<file path="config.mk">
export PLATFORM = ihp-sg13g2
export DESIGN_NAME = instr_word_encoder
export DESIGN_NICKNAME = d
export VERILOG_FILES = /design/src/rtl/instr_word_encoder.sv
export SDC_FILE = /design/constraint.sdc
export NUM_CORES = 1
export LEC_CHECK = 0
export BUFFER_PORTS_ARGS = -buffer_cell sg13g2_buf_2
export CAP_MARGIN = 30
export CORE_UTILIZATION = 50
export CTS_BUF_LIST = sg13g2_buf_2
export DETAILED_ROUTE_END_ITERATION = 6
export PLACE_DENSITY_LB_ADDON = 0.25
export SLEW_MARGIN = 0
export SYNTH_ARGS = -nofsm -noshare
export SYNTH_HDL_FRONTEND = slang
export SYNTH_SLANG_ARGS = --single-unit
</file>
<file path="constraint.sdc">
create_clock -name clock -period 1.2 [get_ports clock]
set_input_delay 0.12 -clock clock [delete_from_list [all_inputs] [get_ports clock]]
set_output_delay 0.12 -clock clock [all_outputs]
set_load 0.02 [all_outputs]
</file>
<file path="src/rtl/instr_word_encoder.sv">
// instr_word_encoder: packs mnemonic + fields into MIPS words and streams them
// with byte addresses through a small valid/ready output FIFO.
module instr_word_encoder #(
  parameter logic [31:0] BASE_ADDR  = 32'h0000_0000,
  parameter int          FIFO_DEPTH = 2
) (
  input  logic        clock,
  input  logic        reset,
  input  logic        in_valid,
  output logic        in_ready,
  input  logic [3:0]  in_op,
  input  logic [4:0]  in_rs,
  input  logic [4:0]  in_rt,
  input  logic [4:0]  in_rd,
  input  logic [4:0]  in_shamt,
  input  logic [15:0] in_imm,
  output logic        out_valid,
  input  logic        out_ready,
  output logic [31:0] out_word,
  output logic [31:0] out_addr,
  output logic        done,
  output logic        err_pulse,
  output logic [7:0]  err_count
);
  localparam int          AW       = $clog2(FIFO_DEPTH);
  localparam logic [AW:0] DEPTH    = (AW+1)'(FIFO_DEPTH);
  localparam logic [31:0] END_WORD = 32'hFFFF_FFFF;

  logic [31:0] r_mem [FIFO_DEPTH];
  logic [AW-1:0] r_wr_ptr, r_rd_ptr;
  logic [AW:0] r_count;
  logic [31:0] r_addr;
  logic r_end_pending, r_done, r_err_pulse;
  logic [7:0] r_err_count;

  logic [31:0] w_word;
  logic [5:0] w_funct, w_opcode;
  logic w_rtype, w_sll, w_end, w_illegal, w_accept, w_push, w_pop;

  assign w_rtype   = ~in_op[3];
  assign w_sll     = in_op == 4'd6;
  assign w_end     = in_op == 4'd13;
  assign w_illegal = in_op >= 4'd14;

  always_comb begin
    w_funct  = 6'b100000;
    w_opcode = 6'b000000;
    case (in_op)
      4'd1:    w_funct  = 6'b100001;
      4'd2:    w_funct  = 6'b100010;
      4'd3:    w_funct  = 6'b100100;
      4'd4:    w_funct  = 6'b100101;
      4'd5:    w_funct  = 6'b100111;
      4'd6:    w_funct  = 6'b000000;
      4'd7:    w_funct  = 6'b000111;
      4'd8:    w_opcode = 6'b001000;
      4'd9:    w_opcode = 6'b100011;
      4'd10:   w_opcode = 6'b101011;
      4'd11:   w_opcode = 6'b000100;
      4'd12:   w_opcode = 6'b000101;
      default: w_opcode = 6'b000000;
    endcase
    w_word = w_rtype ? {6'b0, w_sll ? 5'd0 : in_rs, in_rt, in_rd, w_sll ? in_shamt : 5'd0, w_funct}
           : w_end   ? END_WORD
           : {w_opcode, in_rs, in_rt, in_imm};
  end

  // No bypass: a full FIFO refuses input even when the head is popped this cycle
  assign in_ready  = (r_count < DEPTH) & ~r_done & ~r_end_pending;
  assign w_accept  = in_valid & in_ready;
  assign w_push    = w_accept & ~w_illegal;
  assign w_pop     = out_valid & out_ready;
  assign out_valid = r_count != '0;
  assign out_word  = out_valid ? r_mem[r_rd_ptr] : '0;
  assign out_addr  = r_addr;
  assign done      = r_done;
  assign err_pulse = r_err_pulse;
  assign err_count = r_err_count;

  always_ff @(posedge clock)
    if (w_push) r_mem[r_wr_ptr] <= w_word;

  always_ff @(posedge clock or posedge reset) begin
    if (reset) begin
      r_wr_ptr      <= '0;
      r_rd_ptr      <= '0;
      r_count       <= '0;
      r_addr        <= BASE_ADDR;
      r_end_pending <= 1'b0;
      r_done        <= 1'b0;
      r_err_pulse   <= 1'b0;
      r_err_count   <= 8'd0;
    end else begin
      r_wr_ptr      <= w_push ? r_wr_ptr + AW'(1) : r_wr_ptr;
      r_rd_ptr      <= w_pop ? r_rd_ptr + AW'(1) : r_rd_ptr;
      r_count       <= r_count + (AW+1)'(w_push) - (AW+1)'(w_pop);
      r_addr        <= w_pop ? r_addr + 32'd4 : r_addr;
      r_end_pending <= r_end_pending | (w_push & w_end);
      // Legal encodings never use opcode 111111, so all-ones identifies END
      r_done        <= r_done | (w_pop & (out_word == END_WORD));
      r_err_pulse   <= w_accept & w_illegal;
      r_err_count   <= (w_accept & w_illegal & (r_err_count != 8'hFF)) ? r_err_count + 8'd1 : r_err_count;
    end
  end
endmodule

</file>
==> metrics.txt <==
initial antenna violation count=0; Initial Util=0.5167; first-pass GRT wire length=32400 µm; grt total ovfl=0; share of layout cells above drive strength 1=0.3024; Tapcells=0; Routed Antenna Nets=0; hold path depth=3; sequential cell area fraction in the yosys report=0.5337; Clk pwr share=0.197; Yosys cell types=34; core footprint=19010 µm²; worst flop-to-flop path endpoint=r_mem[0][12]$_DFFE_PP_; Post-Syn Instances=571; Sw Pwr=0.0009099 W; Final #Nets=914; GPL Wtd Cong=0.5614; num rows=36; critical path's top delay family=buffers and inverters; Final period util=1.106; wire per inst=25.34 µm; Worst-Skew Late Latency=350 ps; Worst EP arrival=1210 ps; Slowest cell on crit path=dfrbpq_2; max-fanout violation count=1; final wirelength=22370 µm; Final Skew=13.95 ps; Ports=120; Hold EP=r_mem[0][24]$_DFFE_PP_; cells on worst reg2reg path=8; wl on Metal2=12550 µm; die span in y=175.2 µm; Synth top area share=0.5337; CP startpoint kind=register; setup violators final=92; Syn. warnings=1; via count=4986; WP buf/inv=5; post-place setup slack=-109.6 ps; hold path startpoint=in_rs[3]; switching share of power=0.1473; Comb power frac=0.037; Sequential Power Share=0.766; slew margin rel.=0.8749; first-pass iteration count of the detailed router=4; Metal4 WL post-DR=797 µm; synth-to-layout area growth=41.14%; CTS tree=built; Metal3 Routed Length=9022 µm; Clock Tree Buf Depth=2; Critical Path Fanout Max=6; critical path, cell by cell=buf_8, buf_16, buf_1, buf_8, nand2b_1, a21oi_2, buf_8; crit end category=output pin; vias per inst=5.647; final setup TNS=-5736 ps; FMAX=0.7534 GHz; largest net degree at the start of global routing=17; outcome=complete, but fails checks; Top Layer Used=Metal5; 1st-iter DRT viols=237; final-report max-slew violation count=0; r2r setup slk=-110 ps; Int Pwr=0.005269 W; synthesized area=9821 µm²; Die ar.=30680 µm²; Final Core Density=0.7293; CTS root buf=buf_2; H-tree depth=4; Port Buffer Count=117; fin crit period=1327 ps; Fin Hold WS=37.50 ps; Avg Inst Size Synth=17.20 µm²; Leakage=443.3 nW; RSZ-0062 raised after global routing=true; Max IR drop VDD=8.496 mV; dominant synthesized flop cell=dfrbpq_1; Req. time, crit path=1080 ps; number of global-route vias before repair=5014; Reg clk slew, reported paths=90 ps; cell mode on critical path=buf_8; ANT cells=0; GRT Total Usage=0.09152; Synth area leaders=dfrbpq_1 (53%), o21ai_1 (7.1%), nand2_1 (6.1%), xnor2_1 (5.0%), mux2_1 (4.1%); Final WS setup=-127.3 ps; Hold Vio Cnt, Final=0; worst r2r src=r_count[1]$_DFF_PP0_; die width=175.2 µm; CTS Buf Count=17; Max Cap Viol=0; top cell types by occurrence after synthesis=dfrbpq_1 (107), nand2_1 (83), o21ai_1 (77); failing checks=max-fanout violations, negative setup slack; DRC Markers=0; number of fillers in the final layout=799; Yosys top cell by area=dfrbpq_1; pwr dens=445.7 nW/µm²; Slew @ Worst Pin=313.8 ps; DP Wirelength=16010 µm; most frequent cell after synthesis=dfrbpq_1; Setup CP Type=register to output pin; CP peak stage delay=220 ps; Hold Crit Class=input pin to register; Sink Count=107; Seq cells post-synth=107
[state kept, by name, summed over array words and instances, names as in the netlist]
name	cells
r_mem	62
out_addr	30
err_count	8
r_count	2
done	1
err_pulse	1
r_end_pending	1
r_rd_ptr	1
r_wr_ptr	1
[layout by cell type, fill, tap and decap left out, drive strengths merged]
cell,synthesis,final
a21o,2,2
a21oi,29,29
a221oi,2,2
a22oi,6,6
and2,14,14
and3,5,5
and4,1,1
buf,43,280
dfrbpq,107,107
dlygate4sd3,0,8
inv,16,21
mux2,22,22
nand2,83,83
nand2b,26,26
nand3,29,29
nand4,17,17
nor2,24,24
nor2b,3,3
nor3,10,10
nor4,2,2
o21ai,77,77
or2,11,11
or3,1,1
tiehi,1,62
tielo,1,2
xnor2,34,34
xor2,5,5
[per-stage QoR]
stage | power (W) | cell area, µm² | instances
after CTS | 0.006188 | 12840 | 856
after detailed placement | 0.005058 | 11680 | 790
final | 0.006179 | 13860 | 883
after floorplan | 0.004971 | 10290 | 633
after global routing | 0.006344 | 13860 | 883
after global placement | 0.005051 | 11680 | 790
[cells by family (layout without fill, tap and decap cells)]
family	Yosys count	count (layout)	synth area share
muxes	22	22	0.04064
other	2	64	0.001478
and+or+nand+nor	226	226	0.1979
buffers and inverters	59	309	0.05856
AOI/OAI and AO/OA	116	116	0.1101
xor gates and xnor gates	39	39	0.05764
DFF	107	107	0.5337
[power groups by stage]
stage	Clock [W]	Sequential, W	Combinational [W]
after floorplan	0	0.00485	0.000119
after global placement	0	0.00485	0.000200
after detailed placement	0	0.00485	0.000207
after CTS	0.00124	0.00473	0.000219
after global routing	0.00138	0.00471	0.000255
final	0.00122	0.00473	0.000231
[cell type report]
class | count | area, µm² | share of cell area
Tie cell | 64 | 464.5 | 0.03351
Inverter | 16 | 92.53 | 0.006675
Timing Repair Buffer | 261 | 3571 | 0.2576
Clock inverter | 5 | 27.22 | 0.001963
Sequential cell | 107 | 5253 | 0.3789
Multi-Input combinational cell | 403 | 4209 | 0.3037
Clock buffer | 27 | 244.9 | 0.01767
[routing by layer]
layer | up-vias | GRT usage
Metal2 | 2298 | 0.2344
Metal4 | 2 | 0.002506
Metal1 | 2559 | -
Metal3 | 127 | 0.1401
Metal5 | - | 0
[worst max path at each step]
stage	start	end	cells past startpoint
floorplan	done$_DFF_PP0_	r_mem[0][28]$_DFFE_PP_	7
global placement	r_count[1]$_DFF_PP0_	out_addr[22]$_DFFE_PP0P_	6
detailed placement	r_count[1]$_DFF_PP0_	out_addr[21]$_DFFE_PP0P_	6
CTS	r_rd_ptr$_DFFE_PP0P_	out_word[27]	7
global route	r_rd_ptr$_DFFE_PP0P_	out_word[29]	7
finish	r_rd_ptr$_DFFE_PP0P_	out_word[29]	7
[worst min-delay path, cell delays in order]
cell and delay, ps:
buf_2 60, o21ai_1 130, o21ai_1 70
[repair_timing]
item / CTS / global route
resized for setup: 74 / 99
cloned: 0 / 0
setup buffers: 29 / 35
hold buffers: 6 / 2
endpoints found under the hold margin: 10 / 3
pin swaps: 36 / 41
setup endpoints to repair: 55 / 123
(Power assumes the default switching activity.)
